**src/rtl/mioc_dma_pkg.sv**
```systemverilog
// Shared widths, timeout default and state encodings for the MIOC DMA initiator.
package mioc_dma_pkg;

  localparam int unsigned ADDR_W_DEF        = 16;
  localparam int unsigned DATA_W_DEF        = 8;
  localparam int unsigned LEN_W_DEF         = 8;
  localparam int unsigned GRANT_TIMEOUT_DEF = 255;

  // Top-level handshake; ST_XFER covers the whole ADDR/STRB/NEXT byte loop.
  typedef enum logic [2:0] {
    ST_IDLE,
    ST_REQ,
    ST_XFER,
    ST_REL,
    ST_ERR
  } dma_state_t;

  typedef enum logic [1:0] {
    CYC_IDLE,
    CYC_ADDR,
    CYC_STRB,
    CYC_NEXT
  } cyc_state_t;

  function automatic logic cyc_on_bus(input cyc_state_t s);
    return s != CYC_IDLE;
  endfunction

endpackage

```
**src/rtl/mioc_dma_memcyc.sv**
```systemverilog
// Single-byte memory cycle sequencer (ADDR -> STRB -> NEXT) with registered bus strobes.
module mioc_dma_memcyc
  import mioc_dma_pkg::*;
#(
  parameter int unsigned DATA_W = DATA_W_DEF
) (
  input  logic              clk,
  input  logic              rst_n,
  input  logic              launch,
  input  logic              kill,
  input  logic              dir,
  input  logic [DATA_W-1:0] wr_data,
  input  logic              wr_valid,
  input  logic              wait_n,
  input  logic [DATA_W-1:0] bd_in,
  output cyc_state_t        phase,
  output logic              wr_ready,
  output logic [DATA_W-1:0] rd_data,
  output logic              rd_valid,
  output logic [DATA_W-1:0] bd_out,
  output logic              bd_oe,
  output logic              bmreq_n,
  output logic              brd_n,
  output logic              bwr_n
);

  cyc_state_t phase_nxt;

  always_comb begin
    phase_nxt = phase;
    if (kill) begin
      phase_nxt = CYC_IDLE;
    end else begin
      case (phase)
        CYC_IDLE: if (launch) phase_nxt = CYC_ADDR;
        CYC_ADDR: if (!dir || wr_valid) phase_nxt = CYC_STRB;
        CYC_STRB: if (wait_n) phase_nxt = CYC_NEXT;
        CYC_NEXT: phase_nxt = launch ? CYC_ADDR : CYC_IDLE;
        default:  phase_nxt = CYC_IDLE;
      endcase
    end
  end

  // Strobes are decoded from the next phase so they change on the same edge as the phase.
  always_ff @(posedge clk) begin
    if (!rst_n) begin
      phase    <= CYC_IDLE;
      wr_ready <= 1'b0;
      rd_valid <= 1'b0;
      rd_data  <= '0;
      bd_out   <= '0;
      bd_oe    <= 1'b0;
      bmreq_n  <= 1'b1;
      brd_n    <= 1'b1;
      bwr_n    <= 1'b1;
    end else begin
      phase    <= phase_nxt;
      wr_ready <= (phase_nxt == CYC_ADDR) && dir;
      rd_valid <= (phase_nxt == CYC_NEXT) && !dir;
      bd_oe    <= cyc_on_bus(phase_nxt);
      bmreq_n  <= !((phase_nxt == CYC_ADDR) || (phase_nxt == CYC_STRB));
      bwr_n    <= !((phase_nxt == CYC_STRB) && dir);
      brd_n    <= !((phase_nxt == CYC_STRB) && !dir);
      if (!kill && (phase == CYC_ADDR) && dir && wr_valid) bd_out <= wr_data;
      if (!kill && (phase == CYC_STRB) && !dir && wait_n) rd_data <= bd_in;
    end
  end

endmodule

```
**src/rtl/mioc_dma_initiator.sv**
```systemverilog
// DMA master toward MIOC: requests the bus, runs a byte burst, then releases or aborts.
module mioc_dma_initiator
  import mioc_dma_pkg::*;
#(
  parameter int unsigned ADDR_W        = ADDR_W_DEF,
  parameter int unsigned DATA_W        = DATA_W_DEF,
  parameter int unsigned LEN_W         = LEN_W_DEF,
  parameter int unsigned GRANT_TIMEOUT = GRANT_TIMEOUT_DEF
) (
  input  logic              B_PHI,
  input  logic              RST_N,
  input  logic              START,
  input  logic [ADDR_W-1:0] START_ADDR,
  input  logic [LEN_W-1:0]  LEN,
  input  logic              DIR_WR,
  input  logic [DATA_W-1:0] WR_DATA,
  input  logic              WR_VALID,
  output logic              WR_READY,
  output logic [DATA_W-1:0] RD_DATA,
  output logic              RD_VALID,
  output logic              BUSY,
  output logic              DONE,
  output logic              ERROR,
  output logic              DMA_N,
  input  logic              ADDRBUFEN_N,
  output logic              OS3_N,
  input  logic              IS3_N,
  input  logic              WAIT_N,
  output logic [ADDR_W-1:0] BA,
  output logic [DATA_W-1:0] BD_OUT,
  input  logic [DATA_W-1:0] BD_IN,
  output logic              BD_OE,
  output logic              BMREQ_N,
  output logic              BRD_N,
  output logic              BWR_N
);

  localparam int unsigned TCNT_W = $clog2(GRANT_TIMEOUT + 1);

  dma_state_t        state, state_nxt;
  cyc_state_t        phase;
  logic [ADDR_W-1:0] addr;
  logic [LEN_W-1:0]  cnt;
  logic [TCNT_W-1:0] tcnt;
  logic              dir;
  logic              abort, launch, timeout_hit, last_byte;

  assign BA = addr;

  always_comb begin
    abort       = !IS3_N && ((state == ST_REQ) || (state == ST_XFER));
    // Compared before the increment, so REQ lasts exactly GRANT_TIMEOUT cycles.
    timeout_hit = (tcnt == TCNT_W'(GRANT_TIMEOUT - 1));
    last_byte   = (phase == CYC_NEXT) && (cnt == '0);
    launch      = !abort && (((state == ST_REQ) && !ADDRBUFEN_N) ||
                             ((state == ST_XFER) && (phase == CYC_NEXT) && (cnt != '0)));
    state_nxt   = state;
    case (state)
      ST_IDLE: if (START) state_nxt = ST_REQ;
      ST_REQ: begin
        if (abort)             state_nxt = ST_ERR;
        else if (!ADDRBUFEN_N) state_nxt = ST_XFER;
        else if (timeout_hit)  state_nxt = ST_ERR;
      end
      ST_XFER: begin
        if (abort)          state_nxt = ST_ERR;
        else if (last_byte) state_nxt = ST_REL;
      end
      ST_REL:  state_nxt = ST_IDLE;
      ST_ERR:  state_nxt = ST_IDLE;
      default: state_nxt = ST_IDLE;
    endcase
  end

  always_ff @(posedge B_PHI) begin
    if (!RST_N) begin
      state <= ST_IDLE;
      addr  <= '0;
      cnt   <= '0;
      tcnt  <= '0;
      dir   <= 1'b0;
      DMA_N <= 1'b1;
      OS3_N <= 1'b1;
      DONE  <= 1'b0;
      ERROR <= 1'b0;
      BUSY  <= 1'b0;
    end else begin
      state <= state_nxt;
      DMA_N <= !((state_nxt == ST_REQ) || (state_nxt == ST_XFER));
      OS3_N <= state_nxt != ST_REL;
      DONE  <= (state_nxt == ST_REL) || (state_nxt == ST_ERR);
      ERROR <= state_nxt == ST_ERR;
      BUSY  <= state_nxt != ST_IDLE;
      case (state)
        ST_IDLE: if (START) begin
          addr <= START_ADDR;
          cnt  <= LEN;
          dir  <= DIR_WR;
          tcnt <= '0;
        end
        ST_REQ: tcnt <= tcnt + TCNT_W'(1);
        ST_XFER: if (!abort && (phase == CYC_NEXT)) begin
          addr <= addr + ADDR_W'(1);
          if (cnt != '0) cnt <= cnt - LEN_W'(1);
        end
        default: ;
      endcase
    end
  end

  mioc_dma_memcyc #(.DATA_W(DATA_W)) u_memcyc (
    .clk      (B_PHI),
    .rst_n    (RST_N),
    .launch   (launch),
    .kill     (abort),
    .dir      (dir),
    .wr_data  (WR_DATA),
    .wr_valid (WR_VALID),
    .wait_n   (WAIT_N),
    .bd_in    (BD_IN),
    .phase    (phase),
    .wr_ready (WR_READY),
    .rd_data  (RD_DATA),
    .rd_valid (RD_VALID),
    .bd_out   (BD_OUT),
    .bd_oe    (BD_OE),
    .bmreq_n  (BMREQ_N),
    .brd_n    (BRD_N),
    .bwr_n    (BWR_N)
  );

endmodule

```
**config.mk**
```make
export PLATFORM = asap7
export DESIGN_NAME = mioc_dma_initiator
export DESIGN_NICKNAME = d
export VERILOG_FILES = /design/src/rtl/mioc_dma_pkg.sv /design/src/rtl/mioc_dma_memcyc.sv /design/src/rtl/mioc_dma_initiator.sv
export SDC_FILE = /design/constraint.sdc
export NUM_CORES = 1
export LEC_CHECK = 0
export BUFFER_PORTS_ARGS = -buffer_cell BUFx2_ASAP7_75t_R
export CAP_MARGIN = 5
export CORE_MARGIN = 2.5
export CORE_UTILIZATION = 30
export CORNER = TC
export CTS_CLUSTER_DIAMETER = 5
export CTS_CLUSTER_SIZE = 12
export DETAILED_ROUTE_END_ITERATION = 10
export SLEW_MARGIN = 10
export SYNTH_ARGS = -nofsm -noshare
export SYNTH_HDL_FRONTEND = slang
export SYNTH_SLANG_ARGS = --single-unit
```
**constraint.sdc**
```tcl
# times in ps, capacitances in fF
create_clock -name B_PHI -period 520 [get_ports B_PHI]
set_clock_uncertainty 5 [all_clocks]
set_input_delay 78 -clock B_PHI [delete_from_list [all_inputs] [get_ports B_PHI]]
set_output_delay 78 -clock B_PHI [all_outputs]
set_load 0.5 [all_outputs]
```
**asap7_excerpts/config.mk**
```make
# Excerpt of asap7/config.mk
# A value set with ?= is a default, which the design's own settings replace.
export DONT_USE_CELLS          = *x1p*_ASAP7* *xp*_ASAP7*
export DONT_USE_CELLS          += SDF* ICG*
export IO_PLACER_H             ?= M4
export IO_PLACER_V             ?= M5
export MIN_ROUTING_LAYER       ?= M2
export MIN_CLK_ROUTING_LAYER   ?= M4
export MAX_ROUTING_LAYER       ?= M7
```
**asap7_excerpts/tech.lef**
```lef
# Excerpt of asap7/lef/asap7_tech_1x_201209.lef
LAYER M1
  TYPE ROUTING ;
  DIRECTION VERTICAL ;
  PITCH 0.036 ;
  WIDTH 0.018 ;
END M1
LAYER M2
  TYPE ROUTING ;
  DIRECTION HORIZONTAL ;
  WIDTH 0.018 ;
  PITCH 0.045 0.036 ;
END M2
LAYER M3
  TYPE ROUTING ;
  DIRECTION VERTICAL ;
  PITCH 0.036 ;
  WIDTH 0.018 ;
END M3
LAYER M4
  TYPE ROUTING ;
  DIRECTION HORIZONTAL ;
  PITCH 0.048 ;
  WIDTH 0.024 ;
END M4
LAYER M5
  TYPE ROUTING ;
  DIRECTION VERTICAL ;
  PITCH 0.048 ;
  WIDTH 0.024 ;
END M5
LAYER M6
  TYPE ROUTING ;
  DIRECTION HORIZONTAL ;
  PITCH 0.064 ;
  WIDTH 0.032 ;
END M6
LAYER M7
  TYPE ROUTING ;
  DIRECTION VERTICAL ;
  PITCH 0.064 ;
  WIDTH 0.032 ;
  TYPE ROUTING ;
  DIRECTION VERTICAL ;
END M7
# Excerpt of asap7/lef/asap7sc7p5t_28_R_1x_220121a.lef
SITE asap7sc7p5t
  CLASS CORE ;
  SIZE 0.054 BY 0.270 ;
END asap7sc7p5t
```
**asap7_excerpts/setRC.tcl**
```tcl
# Excerpt of asap7/setRC.tcl
# kohm/um and fF/um, for estimates until the routed wires are extracted.
set_layer_rc -layer M2 -resistance 4.62311E-02 -capacitance 1.84542E-01
set_layer_rc -layer M3 -resistance 3.63251E-02 -capacitance 1.53955E-01
set_layer_rc -layer M4 -resistance 2.03083E-02 -capacitance 1.89434E-01
set_layer_rc -layer M5 -resistance 1.93005E-02 -capacitance 1.71593E-01
set_layer_rc -layer M6 -resistance 1.18619E-02 -capacitance 1.76146E-01
set_layer_rc -layer M7 -resistance 1.25311E-02 -capacitance 1.47030E-01
set_wire_rc -signal -resistance 3.23151E-02 -capacitance 1.73323E-01
set_wire_rc -clock -resistance 5.13971E-02 -capacitance 1.44549E-01
```
**asap7_excerpts/cells.lib**
```liberty
/* Parts of the Liberty data used for synthesis and timing (excerpt, values as in the source). It
   holds, for a selection of cell families, the type with the most instances after synthesis of the
   first run. Some cells of the worst setup path after synthesis of the first run are included. Some
   of that path's arcs have their delay table, with only the index points near the path's slews and
   loads. Of an arc's conditions, only those that set its delay on the path are kept. Further tables
   are examples, with their first few index points only. Units and nominal conditions, the same in
   each file, are given once. Other cells, attributes and tables are omitted. */
/* asap7/lib/NLDM/asap7sc7p5t_AO_RVT_TT_nldm_211120.lib.gz */
library (asap7sc7p5t_AO_RVT_TT_nldm_211120) {
  delay_model : table_lookup;
  capacitive_load_unit (1,ff);
  leakage_power_unit : "1pW";
  time_unit : "1ps";
  voltage_unit : "1V";
  nom_temperature : 25;
  nom_voltage : 0.7;
  operating_conditions (PVT_0P7V_25C) {
    process : 1;
    temperature : 25;
    voltage : 0.7;
  }
  lu_table_template (delay_template_7x7_x1) {
    variable_1 : input_net_transition;
    variable_2 : total_output_net_capacitance;
  }
  cell (AO21x1_ASAP7_75t_R) {
    area : 0.08748;
    leakage_power () {
      value : 121.333;
    }
    pin (Y) {
      direction : output;
      function : "(A1 * A2) + (B)";
      max_capacitance : 46.08;
    }
    pin (A1) {
      direction : input;
      capacitance : 0.556025;
    }
    pin (A2) {
      direction : input;
      capacitance : 0.57002;
    }
    pin (B) {
      direction : input;
      capacitance : 0.570737;
    }
  }
  cell (AO221x1_ASAP7_75t_R) {
    area : 0.1458;
    pin (Y) {
      direction : output;
      function : "(A1 * A2) + (B1 * B2) + (C)";
      max_capacitance : 46.08;
      timing () {
        related_pin : "B1";
        timing_sense : positive_unate;
        timing_type : combinational;
        when : "(A1 * !A2 * B2 * !C)";
        cell_fall (delay_template_7x7_x1) {
          index_1 ("10, 20");
          index_2 ("0.72, 1.44");
          values ( \
            "28.1389, 31.7204", \
            "30.8034, 34.3809" \
          );
        }
      }
    }
    pin (A1) {
      direction : input;
      capacitance : 0.47191;
    }
    pin (A2) {
      direction : input;
      capacitance : 0.437606;
    }
    pin (B1) {
      direction : input;
      capacitance : 0.517836;
    }
    pin (B2) {
      direction : input;
      capacitance : 0.484954;
    }
    pin (C) {
      direction : input;
      capacitance : 0.481658;
    }
  }
}
/* asap7/lib/NLDM/asap7sc7p5t_INVBUF_RVT_TT_nldm_220122.lib.gz */
library (asap7sc7p5t_INVBUF_RVT_TT_nldm_211120) {
  cell (INVx1_ASAP7_75t_R) {
    area : 0.04374;
    leakage_power () {
      value : 51.1588;
    }
    pin (Y) {
      direction : output;
      function : "!A";
      max_capacitance : 46.08;
    }
    pin (A) {
      direction : input;
      capacitance : 0.619928;
    }
  }
}
/* asap7/lib/NLDM/asap7sc7p5t_OA_RVT_TT_nldm_211120.lib.gz */
library (asap7sc7p5t_OA_RVT_TT_nldm_211120) {
  lu_table_template (delay_template_7x7_x1) {
    variable_1 : input_net_transition;
    variable_2 : total_output_net_capacitance;
  }
  cell (OA211x2_ASAP7_75t_R) {
    area : 0.11664;
    leakage_power () {
      value : 158.446;
    }
    pin (Y) {
      direction : output;
      function : "(A1 * B * C) + (A2 * B * C)";
      max_capacitance : 92.16;
      timing () {
        related_pin : "B";
        timing_sense : positive_unate;
        timing_type : combinational;
        when : "(A1 * A2 * C)";
        cell_fall (delay_template_7x7_x1) {
          index_1 ("5, 10, 20");
          index_2 ("1.44, 2.88");
          values ( \
            "35.09, 39.0991", \
            "36.8354, 40.8781", \
            "40.1358, 44.159" \
          );
        }
      }
    }
    pin (A1) {
      direction : input;
      capacitance : 0.488092;
    }
    pin (A2) {
      direction : input;
      capacitance : 0.516908;
    }
    pin (B) {
      direction : input;
      capacitance : 0.393812;
    }
    pin (C) {
      direction : input;
      capacitance : 0.404454;
    }
  }
}
/* asap7/lib/NLDM/asap7sc7p5t_SEQ_RVT_TT_nldm_220123.lib */
library (asap7sc7p5t_SEQ_RVT_TT_nldm_220123) {
  lu_table_template (delay_template_7x7) {
    variable_1 : input_net_transition;
    variable_2 : total_output_net_capacitance;
  }
  power_lut_template (passive_power_template_7x1) {
    variable_1 : input_transition_time;
  }
  cell (DFFHQNx1_ASAP7_75t_R) {
    area : 0.2916;
    leakage_power () {
      value : 229.737;
    }
    pin (QN) {
      direction : output;
      function : "IQN";
      max_capacitance : 46.08;
      timing () {
        related_pin : "CLK";
        timing_sense : non_unate;
        timing_type : rising_edge;
        cell_fall (delay_template_7x7) {
          index_1 ("5, 10");
          index_2 ("2.88, 5.76, 11.52");
          values ( \
            "58.9449, 71.3712, 92.0028", \
            "60.6831, 73.1098, 93.7363" \
          );
        }
      }
    }
    pin (CLK) {
      direction : input;
      capacitance : 0.474736;
      internal_power () {
        when : "(!D * !QN)";
        fall_power (passive_power_template_7x1) {
          index_1 ("5, 10");
          values ( \
            "0.573837, 0.570405" \
          );
        }
      }
    }
    pin (D) {
      direction : input;
      capacitance : 0.558822;
    }
    ff (IQN,IQNN) {
      clocked_on : "CLK";
      next_state : "!D";
    }
  }
}
/* asap7/lib/NLDM/asap7sc7p5t_SIMPLE_RVT_TT_nldm_211120.lib.gz */
library (asap7sc7p5t_SIMPLE_RVT_TT_nldm_211120) {
  lu_table_template (delay_template_7x7_x1) {
    variable_1 : input_net_transition;
    variable_2 : total_output_net_capacitance;
  }
  cell (AND2x2_ASAP7_75t_R) {
    area : 0.08748;
    leakage_power () {
      value : 149.786;
    }
    pin (Y) {
      direction : output;
      function : "(A * B)";
      max_capacitance : 92.16;
      timing () {
        related_pin : "B";
        timing_sense : positive_unate;
        timing_type : combinational;
        cell_fall (delay_template_7x7_x1) {
          index_1 ("20, 40, 80");
          index_2 ("1.44, 2.88, 5.76");
          values ( \
            "24.3725, 27.4639, 32.7735", \
            "30.8326, 34.0313, 39.3245", \
            "39.9316, 43.3393, 48.9381" \
          );
        }
      }
    }
    pin (A) {
      direction : input;
      capacitance : 0.483326;
    }
    pin (B) {
      direction : input;
      capacitance : 0.526322;
    }
  }
  cell (OR4x1_ASAP7_75t_R) {
    area : 0.10206;
    pin (Y) {
      direction : output;
      function : "(A) + (B) + (C) + (D)";
      max_capacitance : 46.08;
      timing () {
        related_pin : "A";
        timing_sense : positive_unate;
        timing_type : combinational;
        cell_fall (delay_template_7x7_x1) {
          index_1 ("20, 40, 80");
          index_2 ("1.44, 2.88");
          values ( \
            "38.9533, 45.5377", \
            "44.657, 51.1899", \
            "53.5045, 60.4767" \
          );
        }
      }
      timing () {
        related_pin : "D";
        timing_sense : positive_unate;
        timing_type : combinational;
        cell_fall (delay_template_7x7_x1) {
          index_1 ("20, 40, 80");
          index_2 ("1.44, 2.88");
          values ( \
            "43.6281, 50.2253", \
            "47.0284, 53.5922", \
            "52.0525, 58.8766" \
          );
        }
      }
    }
    pin (A) {
      direction : input;
      capacitance : 0.596175;
    }
    pin (B) {
      direction : input;
      capacitance : 0.551855;
    }
    pin (C) {
      direction : input;
      capacitance : 0.547777;
    }
    pin (D) {
      direction : input;
      capacitance : 0.567232;
    }
  }
  cell (OR5x1_ASAP7_75t_R) {
    area : 0.11664;
    pin (Y) {
      direction : output;
      function : "(A) + (B) + (C) + (D) + (E)";
      max_capacitance : 46.08;
      timing () {
        related_pin : "D";
        timing_sense : positive_unate;
        timing_type : combinational;
        cell_fall (delay_template_7x7_x1) {
          index_1 ("10, 20, 40");
          index_2 ("1.44, 2.88");
          values ( \
            "50.3696, 57.6235", \
            "52.3726, 59.6515", \
            "55.9351, 63.1926" \
          );
        }
      }
    }
    pin (A) {
      direction : input;
      capacitance : 0.516661;
    }
    pin (B) {
      direction : input;
      capacitance : 0.469667;
    }
    pin (C) {
      direction : input;
      capacitance : 0.468006;
    }
    pin (D) {
      direction : input;
      capacitance : 0.468636;
    }
    pin (E) {
      direction : input;
      capacitance : 0.505944;
    }
  }
}
```
### Yosys cells after proc, flatten, opt, wreduce, memory -nomap -nowiden

Index checks and enable logic that the tools add are counted.

| cells by class | value |
|---|---|
| multiplexer cells | 22 |
| equal/unequal tests | 17 |
| reduce and logical (&&, ||, !) cells | 43 |
| add/subtract/negate cells | 3 |

Operator list:

| kind | count |
|---|---|
| 16-bit two-way mux | 2 |
| 8-bit two-way mux | 4 |
| 16-bit case mux with 2 select lines | 1 |
| 8-bit case mux with 2 select lines | 2 |
| 3-bit two-way mux | 6 |
| 1-bit logical AND | 17 |
| 16-bit by 1-bit adder with 16-bit output, second input constant | 1 |
| 3-bit by 2-bit == test with 1-bit output, second input constant | 3 |
| 3-bit case mux with 3 select lines | 1 |
| 8-bit by 1-bit adder with 8-bit output, second input constant | 1 |
| 2-bit == test, second input constant | 4 |
| 8-bit == test, second input constant | 1 |
| 1-bit zero test | 8 |
| 8-bit zero test | 1 |
| 2-bit two-way mux | 4 |
| 2-bit case mux with 4 select lines | 1 |
| 8-bit nonzero test | 1 |
| 8-bit by 1-bit subtractor with 8-bit output, second input constant | 1 |
| 3-bit by 1-bit == test with 1-bit output, second input constant | 2 |
| 1-bit logical OR | 6 |
| 2-bit nonzero test | 3 |
| 2-bit by 1-bit == test with 1-bit output, second input constant | 2 |
| 2-bit by 1-bit != test with 1-bit output, second input constant | 2 |
| 2-bit AND reduction | 2 |
| other kinds (9) | 9 |

| word-level totals | value |
|---|---|
| register bits | 65 |
| logic and storage cells | 104 |
| output and inout bits | 43 |

### Longest topological paths before layout

Gate-level depths: netlist of the first run.

| depth | value |
|---|---|
| depth after elaboration | 11 |
| mapped depth | 8 |
| gate-level depth less buffers | 6 |

### Hierarchy

From an unflattened synthesis of the first run, not the netlist that was laid out.

| unflattened totals | value |
|---|---|
| cell total of the unflattened synthesis | 399 |
| area, all modules | 49.324 µm² |

By module, submodules not included:

| module | sequential area each (µm²) | cells each | area each (µm²) | instances |
|---|---|---|---|---|
| mioc_dma_initiator | 11.664 | 283 | 34.409 | 1 |
| mioc_dma_memcyc | 6.998 | 116 | 14.915 | 1 |

### Least setup slack after synthesis of the first run

OpenSTA, ideal clock, no wires.

| timing path | value |
|---|---|
| path type | flip-flop to flip-flop |
| from | register addr[0] (netlist: BA[0]) |
| to | register addr[13] (netlist: BA[13]) |
| arrival time | 301.3 ps |
| library setup time | 6.8 ps |
| stages on the path, launching flop included | 7 |
| required time | 508.2 ps |
| path buffers | 0 |
| period minus slack after synthesis | 313.1 ps |
| path slack | 206.9 ps |
| path through | DFFHQNx1 > OR4x1 > OR5x1 > OR4x1 > AND2x2 > AO221x1 > OA211x2 |

| on the way | value |
|---|---|
| longest elaborated chain between the ends | 3 |

RTL lines:

| what | RTL line | source |
|---|---|---|
| start: declaration | mioc_dma_initiator.sv:42 | `logic [ADDR_W-1:0] addr;` |
| start signal: assignment | mioc_dma_initiator.sv:103 | `addr <= addr + ADDR_W'(1);` |
| 16-bit by 1-bit adder with 16-bit output | mioc_dma_initiator.sv:103 |  |
| 16-bit two-way mux | mioc_dma_initiator.sv:102 | `ST_XFER: if (!abort && (phase == CYC_NEXT)) begin` |
| 16-bit case mux with 2 select lines | mioc_dma_initiator.sv:94 | `case (state)` |

Every way passes these cells. The select of a mux whose other input is x is not followed.
A chain may end at the register's enable or synchronous reset.

### Worst setup path in the final report of the first run

| timing path | value |
|---|---|
| from | register state[0] |
| to | register cnt[3] |

| on the way | value |
|---|---|
| longest elaborated chain between the ends | 7 |
| elaborated cells between the ends (all ways) | 13 |
| classes of those cells | eq/ne: 5; mux: 1; reduce/logical: 7 |

RTL lines:

| what | RTL line | source |
|---|---|---|
| start: declaration | mioc_dma_initiator.sv:40 | `dma_state_t state, state_nxt;` |
| start signal: assignment | mioc_dma_initiator.sv:88 | `state <= state_nxt;` |
| 3-bit by 1-bit == test with 1-bit output or 3-bit by 2-bit == test with 1-bit output (tied branches) | mioc_dma_initiator.sv:51, mioc_dma_initiator.sv:94 |  |
| 1-bit logical OR | mioc_dma_initiator.sv:51 | `abort = !IS3_N && ((state == ST_REQ) \|\| (state == ST_XFER));` |
| 1-bit logical AND | mioc_dma_initiator.sv:51 |  |
| 1-bit zero test | mioc_dma_initiator.sv:102 |  |
| 1-bit logical AND | mioc_dma_initiator.sv:102 |  |
| 2-bit by 1-bit != test with 1-bit output (no source line) | -- |  |
| 4-bit AND reduction (no source line) | -- |  |
| end signal: assignment | mioc_dma_initiator.sv:104 | `if (cnt != '0) cnt <= cnt - LEN_W'(1);` |
| end: declaration | mioc_dma_initiator.sv:43 | `logic [LEN_W-1:0] cnt;` |

Several ways; a longest one is shown, not always the timed one.

### Use of the excerpt's cells after synthesis of the first run

Cells by type:

| library cell | count | area (µm²) |
|---|---|---|
| DFFHQNx1 | 64 | 18.662 |
| INVx1 | 61 | 2.668 |
| AO21x1 | 56 | 4.899 |
| OA211x2 | 26 | 3.033 |
| AND2x2 | 26 | 2.274 |
| OR4x1 | 7 | 0.714 |
| OR5x1 | 5 | 0.583 |
| AO221x1 | 1 | 0.146 |
| types not in the excerpt (19) | 139 | 13.938 |
| total | 385 | 46.918 |

### Slew, load and delay along the worst setup path after synthesis of the first run

OpenSTA, ideal clock, no wires.

| launch | value |
|---|---|
| path type | flip-flop to flip-flop |
| clock arrival at the launching flip-flop | 0.0 ps |

Arc by arc:

| library cell | timing arc | edge in and out | slew at the input (ps) | fanout | load capacitance (fF) | cell delay (ps) |
|---|---|---|---|---|---|---|
| DFFHQNx1 | CLK->QN | rise->fall | 0.0 | 6 | 3.47 | 59.8 |
| OR4x1 | A->Y | fall->fall | 38.7 | 5 | 2.78 | 50.4 |
| OR5x1 | D->Y | fall->fall | 28.3 | 4 | 2.31 | 58.2 |
| OR4x1 | D->Y | fall->fall | 27.7 | 3 | 1.72 | 46.2 |
| AND2x2 | B->Y | fall->fall | 21.2 | 2 | 1.80 | 25.5 |
| AO221x1 | B1->Y | fall->fall | 11.3 | 1 | 0.39 | 26.8 |
| OA211x2 | B->Y | fall->fall | 10.1 | 1 | 0.56 | 34.4 |

| end of the path | value |
|---|---|
| arrival time | 301.3 ps |
| required time | 508.2 ps |
| path slack | 206.9 ps |

==> qor.csv, run 1 <==
stage,metric,value,unit
layout,"commonest non-fill, non-tap cells in the layout","BUFx2, DFFHQNx1, INVx1",
placed_design,dpl hpwl,932,microns
cts,Clock Path Buffers,2,
global_route,vias in the first global route,3480,
cts,number of H-tree levels,3,
layout,share of cells above drive strength 1,0.379,
sta,setup TNS,0,ps
critical_path,Crit path required time,574,ps
cts,clk slew on worst S/H paths,23,ps
detailed_routing,Vias/cell,6.71,
cts,CTS tree,built,
sta,fin worst setup slack,152,ps
placed_design,PortBufs,90,
floorplan,area of the core,151,sq um
floorplan,Top Ports,91,
global_route,first-pass GRT wire length,1.84,mm
cts,"Hold-fix buffers, CTS",0,
detailed_routing,drt wl/cell,2.19,microns
yosys,#FFs+latches synth,64,
layout,area grow syn2layout,20.9,%
detailed_routing,vias,3771,
layout,final instance area,56.7,sq um
yosys,Ys Warns,1,
global_route,GR Overflow Total,0,
placed_design,GPL Wtd Cong,0.525,
cts,post-cts sizing count,0,
pwr,pwr dens,6040,mW/mm^2
sta,max-slew violation count,0,
worst_hold_path,min-delay worst type,input port to register,
critical_path,Setup CP Type,register to register,
yosys,register area share after synthesis,0.398,
cts,Root Driver,BUFx4,
sta,post-layout min period,368,ps
yosys,average size of a mapped cell,0.122,sq um
cts,Inserted Clock Buffers,9,
detailed_routing,Pre-antenna DRT Iters,4,
yosys,Mapped Cells,385,
cts,Clock Sink Count,64,
yosys,Synth Flop Type,DFFHQNx1,
critical_path,CP max FO,24,
status,status,completed,
critical_path,data arrival time of the worst path,422,ps
sta,Final period util,0.708,
floorplan,die height,17.5,microns
floorplan,die width,17.5,microns
sta,Slew headroom,0.395,
sta,RSZ-0062 raised after global routing,false,
detailed_routing,Antenna Nets Post-Route,0,
yosys,Post-synth ARST share,0,
layout,# diodes,0,
floorplan,die area,306,sq um
cts,clock latency on the worst-skew pair,64,ps
critical_path,launching element type of the critical path,register,
pwr,maximum VDD drop,0.00160,V
run,maxcap violations,0,
floorplan,FP Rows,45,
detailed_routing,WL final,1.23,mm
floorplan,Starting Density,0.311,
global_route,largest net degree at the start of global routing,30,
global_route,GRT Util Overall,0.0480,
yosys,library cells used by synthesis,27,
sta,final hold viol count,0,
detailed_routing,Iter 0 DRT Violations,54,
layout,nets,516,
detailed_routing,Remaining DRCs,0,
critical_path,Worst Setup End Kind,register,
pwr,LEAKAGE,51.0,nW
sta,worst slew pin tran,194,ps
yosys,Synthesized Nets,433,
placed_design,"Cell Area, Placed",54.8,sq um
sta,final setup fails,0,
cts,postcts setup bufs,0,
placed_design,dpl ws,148,ps
sta,Max Fclk,2720,MHz
layout,"commonest non-fill, non-tap cell in the layout",BUFx2,
yosys,Mapped Area,46.9,sq um
per-layer routing:
layer,up-vias,part of all wire,track usage,routed length [microns]
M7,-,0,0,0
M4,58,0.12,0.0278,150
M3,203,0.41,0.0791,505
M2,1998,0.39,0.103,483
M1,1512,-,-,-
M6,0,0,0,0
M5,0,0.075,0.0283,92
area by class of cell:
class | count | area [sq um]
multi-input cells | 240 | 24.1
flip-flops and latches | 64 | 18.7
inverters | 61 | 2.67
clock buffers | 12 | 1.68
fillers | 770 | 94.2
clock inverters | 3 | 0.248
repair buffers | 92 | 6.74
well taps | 90 | 2.62
cell usage after synthesis (2+ instances only):
master | number | area share
XNOR2x2 | 2 | 0.0068
BUFx2 | 20 | 0.031
AND2x2 | 26 | 0.048
OA21x2 | 9 | 0.020
NAND2x1 | 16 | 0.030
OAI21x1 | 9 | 0.022
AND4x1 | 4 | 0.0087
OA211x2 | 26 | 0.065
OR3x1 | 14 | 0.026
DFFHQNx1 | 64 | 0.40
AOI21x1 | 7 | 0.017
AO21x1 | 56 | 0.10
OR2x2 | 4 | 0.0075
XOR2x2 | 3 | 0.010
OR5x1 | 5 | 0.012
NOR2x1 | 7 | 0.013
OR4x1 | 7 | 0.015
AND5x1 | 4 | 0.0099
INVx1 | 61 | 0.057
AO22x1 | 9 | 0.025
AND3x1 | 20 | 0.037
AO32x1 | 7 | 0.017
state kept, by name, summed over array words and instances, names as in the netlist:
register / flops
u_memcyc.rd_data: 8
tcnt: 8
BUSY: 1
u_memcyc.rd_valid: 1
BA: 16
state: 3
u_memcyc.bd_oe: 1
OS3_N: 1
u_memcyc.brd_n: 1
DONE: 1
DMA_N: 1
u_memcyc.wr_ready: 1
dir: 1
cnt: 8
u_memcyc.phase: 2
u_memcyc.bd_out: 8
u_memcyc.bwr_n: 1
u_memcyc.bmreq_n: 1
kinds of logic after synthesis:
| logic type | count (synthesis) | synth area share |
|---|---|---|
| xor gates and xnor gates | 5 | 0.0171 |
| and+or+nand+nor | 108 | 0.212 |
| buffers and inverters | 81 | 0.0879 |
| DFF | 64 | 0.398 |
| AOI/OAI and AO/OA | 127 | 0.285 |
stage by stage:
| step | hold WS (ps) | std cells | utilization | total power [W] |
|---|---|---|---|---|
| after floorplan | 61.0 | 385 | - | 0.000211 |
| after global placement | 63.9 | 547 | 0.363 | 0.000228 |
| after detailed placement | 63.7 | 547 | 0.363 | 0.000229 |
| after CTS | 36.5 | 562 | 0.376 | 0.000345 |
| after global routing | 33.8 | 562 | 0.376 | 0.000354 |
| final | 39.3 | 562 | 0.376 | 0.000342 |
worst paths after layout:
kind / from / to / slack (ps) / depth (start not counted)
max reg2reg: state[0] / cnt[3] / 152 / 6
min reg2reg: tcnt[3] / tcnt[3] / 63 / 2
max: state[0] / cnt[3] / 152 / 6
min: WR_DATA[1] / u_memcyc.bd_out[1] / 39 / 2
power breakdown:
group	internal (W)	switching, W	leakage [nW]
clock	0.0000643	0.0000561	2.52
sequential	0.000156	0.00000748	14.2
combinational	0.0000311	0.0000274	34.3
worst max-delay path, stage by stage (launching register included):
cell	delay [ps]
DFFHQNx1	80
INVx1	38
OR3x1	96
BUFx3	61
AO22x1	33
AND2x2	19
AO32x1	28
Note: power is estimated with default switching activity, not from simulation.
==> inputs of run 2 (changes only) <==
ABC_AREA = 1   (was not set)
clock period = 370 ps   (was 520 ps; I/O delays follow)
==> run 2 against run 1 <==
  * Core utilization increased by 0.12 points
  * Final cell count rose by 6.8%
  * Flip-flop and latch count did not move
  * Critical endpoint is now u_memcyc.rd_data[4]
  * Die area increased by 3.5%
  * Maximum frequency increased by 14%
  * First-iteration DRC count grew 31%
  * Sequential power is 41% higher
==> qor.csv, run 2 <==
stage,metric,value,unit,change
pwr,Pint,0.000352,W,was 0.000251 W
floorplan,FP Rows,46,,was 45
yosys,Yosys top cell area share,0.379,,was 0.398
yosys,Mapped Area,49.3,sq um,was 46.9 sq um
floorplan,area of the core,158,sq um,was 151 sq um
cts,Root Driver,BUFx4,,unchanged
critical_path,CP Launch Point,state[2],,was state[0]
global_route,vias in the first global route,3498,,was 3480
sta,max-slew violation count,0,,unchanged
sta,Slew headroom,0.568,,was 0.395
critical_path,Critical R2R Launch,state[2],,was state[0]
status,status,completed,,unchanged
yosys,largest area contributor in the netlist,DFFHQNx1,,unchanged
cts,Clock Sink Count,64,,unchanged
placed_design,dpl hpwl,922,microns,was 932 microns
detailed_routing,drt wl/cell,1.95,microns,was 2.19 microns
cts,number of H-tree levels,3,,unchanged
cts,post-cts sizing count,0,,unchanged
layout,"commonest non-fill, non-tap cells in the layout","BUFx2, INVx1, DFFHQNx1",,"was BUFx2, DFFHQNx1, INVx1"
critical_path,CP max FO,10,,was 24
pwr,Clk pwr share,0.346,,was 0.352
detailed_routing,top routing layer used,M5,,unchanged
layout,"commonest non-fill, non-tap cell in the layout",BUFx2,,unchanged
pwr,combinational power share,0.187,,was 0.171
placed_design,GPL Wtd Cong,0.510,,was 0.525
critical_path,CP bufs+invs,1,,was 2
worst_hold_path,HP Start,START_ADDR[14],,was WR_DATA[1]
detailed_routing,routed wl M4,156,microns,was 150 microns
yosys,commonest cells in the netlist,"INVx1, DFFHQNx1, NAND2x1",,"was DFFHQNx1, INVx1, AO21x1"
critical_path,Setup CP Type,register to register,,unchanged
cts,clock latency on the worst-skew pair,64,ps,about the same
detailed_routing,vias,3602,,was 3771
floorplan,Starting Density,0.311,,about the same
cts,postcts setup bufs,0,,unchanged
sta,post-layout min period,322,ps,was 368 ps
placed_design,placed cell count,584,,was 547
pwr,maximum VDD drop,0.00230,V,was 0.00160 V
yosys,average size of a mapped cell,0.120,sq um,was 0.122 sq um
layout,nets,551,,was 516
detailed_routing,Pre-antenna DRT Iters,4,,unchanged
sta,setup TNS,0,ps,unchanged
layout,Non-Filler Instances,600,,was 562
yosys,Synth area leaders,"DFFHQNx1, NAND2x1, OA21x2, INVx1, AO21x1",,"was DFFHQNx1, AO21x1, OA211x2, INVx1, AND2x2"
yosys,library cells used by synthesis,30,,was 27
cts,clk slew on worst S/H paths,24,ps,was 23 ps
critical_path,Worst Setup End Kind,register,,unchanged
sta,RSZ-0062 raised after global routing,false,,unchanged
cts,Inserted Clock Buffers,9,,unchanged
critical_path,path depth of the worst reg2reg path,7,,was 6
sta,worst slew pin tran,138,ps,was 194 ps
detailed_routing,Remaining DRCs,0,,unchanged
detailed_routing,Antenna Nets Post-Route,0,,unchanged
cts,CTS tree,built,,unchanged
layout,# diodes,0,,unchanged
critical_path,Crit path top cell by count,OA21x2,,
floorplan,die area,317,sq um,was 306 sq um
critical_path,critical-path cell list,NAND2x1 -> NOR2x2 -> OAI21x1 -> AND3x1 -> INVx2 -> OA21x2 -> OA21x2,,was INVx1 -> OR3x1 -> BUFx3 -> AO22x1 -> AND2x2 -> AO32x1
detailed_routing,Detail Route M3 WL,510,microns,was 505 microns
cts,"Hold-fix buffers, CTS",0,,unchanged
layout,share of cells above drive strength 1,0.392,,was 0.379
detailed_routing,M2 WL,431,microns,was 483 microns
yosys,Mapped Cells,412,,was 385
sta,final setup fails,0,,unchanged
floorplan,die height,17.8,microns,was 17.5 microns
global_route,GR Overflow Total,0,,unchanged
critical_path,reg2reg end,u_memcyc.rd_data[4],,was cnt[3]
layout,area grow syn2layout,21.2,%,was 20.9%
critical_path,internal reg-to-reg setup slack,48,ps,was 152 ps
pwr,pwr dens,8250,mW/mm^2,was 6040 mW/mm^2
yosys,Post-synth ARST share,0,,unchanged
yosys,most frequent cell after synthesis,INVx1,,was DFFHQNx1
worst_hold_path,Hold Crit Depth,3,,was 2
floorplan,Top Ports,91,,unchanged
yosys,Synthesized Nets,460,,was 433
yosys,register area share after synthesis,0.379,,was 0.398
floorplan,die width,17.8,microns,was 17.5 microns
critical_path,Crit path required time,425,ps,was 574 ps
worst_hold_path,min-delay worst type,input port to register,,unchanged
sta,final hold viol count,0,,unchanged
critical_path,data arrival time of the worst path,376,ps,was 422 ps
sta,Max Fclk,3110,MHz,was 2720 MHz
pwr,sequential share of power,0.467,,was 0.477
critical_path,Worst path top cell family by delay,simple AND/OR/NAND/NOR gates,,unchanged
detailed_routing,Vias/cell,6.00,,was 6.71
global_route,largest net degree at the start of global routing,41,,was 30
detailed_routing,WL final,1.17,mm,was 1.23 mm
critical_path,Slowest cell on crit path,DFFHQNx1,,was OR3x1
detailed_routing,Iter 0 DRT Violations,71,,was 54
pwr,Sw Pwr,0.000140,W,was 0.0000910 W
sta,Final period util,0.869,,was 0.708
yosys,#FFs+latches synth,64,,unchanged
run,maxcap violations,0,,unchanged
yosys,Synth Flop Type,DFFHQNx1,,unchanged
pwr,LEAKAGE,52.7,nW,was 51.0 nW
placed_design,PortBufs,90,,unchanged
global_route,first-pass GRT wire length,1.78,mm,was 1.84 mm
worst_hold_path,worst hold path endpoint,BA[14],,was u_memcyc.bd_out[1]
global_route,GRT Util Overall,0.0448,,was 0.0480
critical_path,launching element type of the critical path,register,,unchanged
yosys,Ys Warns,1,,unchanged
critical_path,Crit path largest cell delay,76,ps,was 96 ps
cts,Clock Path Buffers,2,,unchanged
pwr,net switching share of the total power,0.285,,was 0.266
layout,max FFs per register,16,,unchanged
run 2: cell types whose count changed after synthesis, moves of 9 or more:
cell / change
AO21x1: -26
AO22x1: -9
AOI21x1: +15
BUFx2: -9
INVx1: +11
NAND2x1: +32
NOR2x1: +13
OA211x2: -14
OA21x2: +32
OAI21x1: +10
OR3x1: -11
run 2: per-stage QoR:
stage          utilization  hold slack (ps)  instance area (sq um)  setup WS [ps]  total power [W]
2_1_floorplan            -             53.8                   49.3           75.7         0.000307
3_3_place_gp         0.365             56.2                   57.7           58.0         0.000331
3_5_place_dp         0.365             55.7                   57.7           52.8         0.000332
4_1_cts              0.377             4.59                   59.7           46.2         0.000497
5_1_grt              0.377             2.28                   59.7           33.8         0.000509
6_report             0.377             6.54                   59.7           48.4         0.000493
run 2: how the worst max path moves through the flow:
stage,slack [ps],to,cells past startpoint
2_1_floorplan,76,u_memcyc.bd_out[0],7
3_3_place_gp,58,u_memcyc.rd_data[6],7
3_5_place_dp,53,u_memcyc.rd_data[7],7
4_1_cts,46,u_memcyc.rd_data[5],7
5_1_grt,34,u_memcyc.rd_data[5],7
6_report,48,u_memcyc.rd_data[4],7
run 2: logic make-up after synthesis:
kind of cell | synth area share
buffers and inverters | 0.0959
flip-flops | 0.379
XOR/XNOR | 0.0130
AO/OA/AOI/OAI | 0.276
AND/OR/NAND/NOR | 0.237
run 2: layout make-up:
class	count	area [sq um]
fillers	813	98.6
inverters	77	3.51
clock buffers	11	1.56
multi-input cells	256	25.9
repair buffers	95	7.00
clock inverters	5	0.423
flip-flops and latches	64	18.7
well taps	92	2.68
run 2: worst min-delay path, stage by stage:
cell and delay, ps:
BUFx2 16, AOI21x1 11, AOI21x1 10
run 2: power by group through the flow:
stage	registers, W	logic, W	clock network (W)
final	0.000230	0.0000921	0.000171
after global routing	0.000231	0.0000982	0.000180
after CTS	0.000230	0.0000935	0.000174
after detailed placement	0.000239	0.0000932	0
after global placement	0.000239	0.0000924	0
after floorplan	0.000238	0.0000689	0
run 2: routing by layer:
metal / global-route usage / vias to the layer above
M4: 0.0367 / 59
M6: 0 / 0
M3: 0.0790 / 165
M1: - / 1512
M5: 0.0203 / 0
M2: 0.0859 / 1866
M7: 0 / -
==> inputs of run 3 (changes only) <==
--- a/config.mk
+++ b/config.mk
@@ -6,5 +6,4 @@
 export NUM_CORES = 1
 export LEC_CHECK = 0
-export ABC_AREA = 1
 export BUFFER_PORTS_ARGS = -buffer_cell BUFx2_ASAP7_75t_R
 export CAP_MARGIN = 5
--- a/constraint.sdc
+++ b/constraint.sdc
@@ -4,3 +4,3 @@
 set_input_delay 55.5 -clock B_PHI [delete_from_list [all_inputs] [get_ports B_PHI]]
 set_output_delay 55.5 -clock B_PHI [all_outputs]
-set_load 0.5 [all_outputs]
+set_load 2 [all_outputs]
==> run 3 against run 2 <==
  * Die area down 3.4%
  * Hold slack better by 9.0 ps
  * Global-route usage up 0.23 points
  * Highest routed layer unchanged
  * Sequential share of layout area up 1.5 points
==> qor.csv, run 3 (synthesis results as in run 1) <==
stage,metric,value,unit,change
detailed_routing,vias,3783,,was 3602
critical_path,path depth of the worst reg2reg path,6,,was 7
critical_path,data arrival time of the worst path,386,ps,was 376 ps
detailed_routing,Pre-antenna DRT Iters,4,,unchanged
floorplan,Top Ports,91,,unchanged
detailed_routing,WL final,1.20,mm,was 1.17 mm
detailed_routing,Detail Route M3 WL,503,microns,was 510 microns
floorplan,FP Rows,45,,was 46
layout,nets,520,,was 551
cts,Inserted Clock Buffers,9,,unchanged
floorplan,die width,17.5,microns,was 17.8 microns
layout,share of cells above drive strength 1,0.386,,was 0.392
cts,post-cts sizing count,0,,unchanged
worst_hold_path,HP Start,BD_IN[1],,was START_ADDR[14]
sta,setup TNS,0,ps,unchanged
placed_design,GPL Wtd Cong,0.558,,was 0.510
pwr,Pint,0.000337,W,was 0.000352 W
floorplan,die height,17.5,microns,was 17.8 microns
cts,Root Driver,BUFx4,,unchanged
pwr,Clk pwr share,0.331,,was 0.346
critical_path,Setup CP Type,register to register,,unchanged
detailed_routing,Antenna Nets Post-Route,0,,unchanged
detailed_routing,routed wl M4,156,microns,unchanged
worst_hold_path,min-delay worst type,input port to register,,unchanged
sta,post-layout min period,331,ps,was 322 ps
floorplan,die area,306,sq um,was 317 sq um
layout,# diodes,0,,unchanged
floorplan,area of the core,151,sq um,was 158 sq um
pwr,LEAKAGE,51.4,nW,was 52.7 nW
global_route,first-pass GRT wire length,1.81,mm,was 1.78 mm
pwr,combinational power share,0.184,,was 0.187
cts,Clock Sink Count,64,,unchanged
critical_path,reg2reg end,BA[13],,was u_memcyc.rd_data[4]
cts,clk slew on worst S/H paths,24,ps,about the same
sta,Slew headroom,0.605,,was 0.568
pwr,Sw Pwr,0.000136,W,was 0.000140 W
detailed_routing,Remaining DRCs,0,,unchanged
pwr,pwr dens,8310,mW/mm^2,was 8250 mW/mm^2
cts,Clock Path Buffers,2,,unchanged
critical_path,Crit path required time,425,ps,about the same
sta,max-slew violation count,0,,unchanged
pwr,total power,0.000473,W,was 0.000493 W
floorplan,Starting Density,0.311,,about the same
cts,clock latency on the worst-skew pair,64,ps,about the same
sta,final hold viol count,0,,unchanged
sta,Final period util,0.895,,was 0.869
layout,area grow syn2layout,21.4,%,was 21.2%
sta,worst slew pin tran,126,ps,was 138 ps
worst_hold_path,Hold Crit Depth,2,,was 3
global_route,largest net degree at the start of global routing,29,,was 41
critical_path,launching element type of the critical path,register,,unchanged
worst_hold_path,worst hold path endpoint,u_memcyc.rd_data[1],,was BA[14]
sta,RSZ-0062 raised after global routing,false,,unchanged
cts,postcts setup bufs,0,,unchanged
pwr,maximum VDD drop,0.00200,V,was 0.00230 V
placed_design,dpl hpwl,926,microns,was 922 microns
pwr,sequential share of power,0.485,,was 0.467
critical_path,CP max FO,5,,was 10
global_route,GRT Util Overall,0.0471,,was 0.0448
layout,"commonest non-fill, non-tap cell in the layout",BUFx2,,unchanged
detailed_routing,M2 WL,454,microns,was 431 microns
cts,CTS tree,built,,unchanged
layout,"commonest non-fill, non-tap cells in the layout","BUFx2, DFFHQNx1, INVx1",,"was BUFx2, INVx1, DFFHQNx1"
critical_path,internal reg-to-reg setup slack,39,ps,was 48 ps
critical_path,Worst Setup End Kind,register,,unchanged
status,status,completed,,unchanged
detailed_routing,Vias/cell,6.67,,was 6.00
placed_design,PortBufs,90,,unchanged
global_route,GR Overflow Total,0,,unchanged
detailed_routing,Iter 0 DRT Violations,135,,was 71
run,maxcap violations,0,,unchanged
global_route,vias in the first global route,3477,,was 3498
critical_path,Critical R2R Launch,BA[2],,was state[2]
sta,Max Fclk,3020,MHz,was 3110 MHz
sta,final setup fails,0,,unchanged
cts,number of H-tree levels,3,,unchanged
layout,max FFs per register,16,,unchanged
pwr,net switching share of the total power,0.288,,was 0.285
detailed_routing,drt wl/cell,2.11,microns,was 1.95 microns
cts,"Hold-fix buffers, CTS",0,,unchanged
run 3: metal layers:
layer,GRT usage,part of all wire
M7,0,0
M5,0.0280,0.068
M6,0,0
M3,0.0801,0.42
M4,0.0273,0.13
M2,0.0985,0.38
run 3: area by class of cell:
cell class              instances  area, sq um
well taps                      90         2.62
multi-input cells             240         24.1
flip-flops and latches         64         18.7
fillers                       757         94.0
inverters                      61         2.67
clock buffers                  11         1.33
clock inverters                 5        0.452
repair buffers                 96         7.09
run 3: critical path, cell delays in order (launching register included):
cell,delay [ps]
DFFHQNx1,68
OR4x1,55
OR5x1,62
OR4x1,48
AND2x2,26
AO221x1,28
OA211x2,35
run 3: worst max path at each step:
| stage | from | end |
|---|---|---|
| 2_1_floorplan | BA[0] | BA[13] |
| 3_3_place_gp | BA[0] | BA[13] |
| 3_5_place_dp | BA[0] | BA[13] |
| 4_1_cts | BA[2] | BA[13] |
| 5_1_grt | BA[0] | BA[13] |
| 6_report | BA[2] | BA[13] |
run 3: power groups by stage:
stage,Combinational [W],Clock [W],Sequential (W)
6_report,0.0000872,0.000157,0.000230
5_1_grt,0.0000925,0.000167,0.000230
4_1_cts,0.0000883,0.000160,0.000230
3_5_place_dp,0.0000879,0,0.000238
3_3_place_gp,0.0000877,0,0.000238
2_1_floorplan,0.0000664,0,0.000235
run 3: through the flow:
stage | setup slack [ps] | instances | cell area [sq um] | utilization | hold slack, ps
4_1_cts | 39.4 | 567 | 56.9 | 0.377 | 12.6
6_report | 39.0 | 567 | 56.9 | 0.377 | 15.6
5_1_grt | 29.2 | 567 | 56.9 | 0.377 | 9.14
2_1_floorplan | 56.9 | 385 | 46.9 | - | 58.7
3_5_place_dp | 44.9 | 551 | 55.2 | 0.366 | 63.8
3_3_place_gp | 47.8 | 551 | 55.2 | 0.366 | 64.2
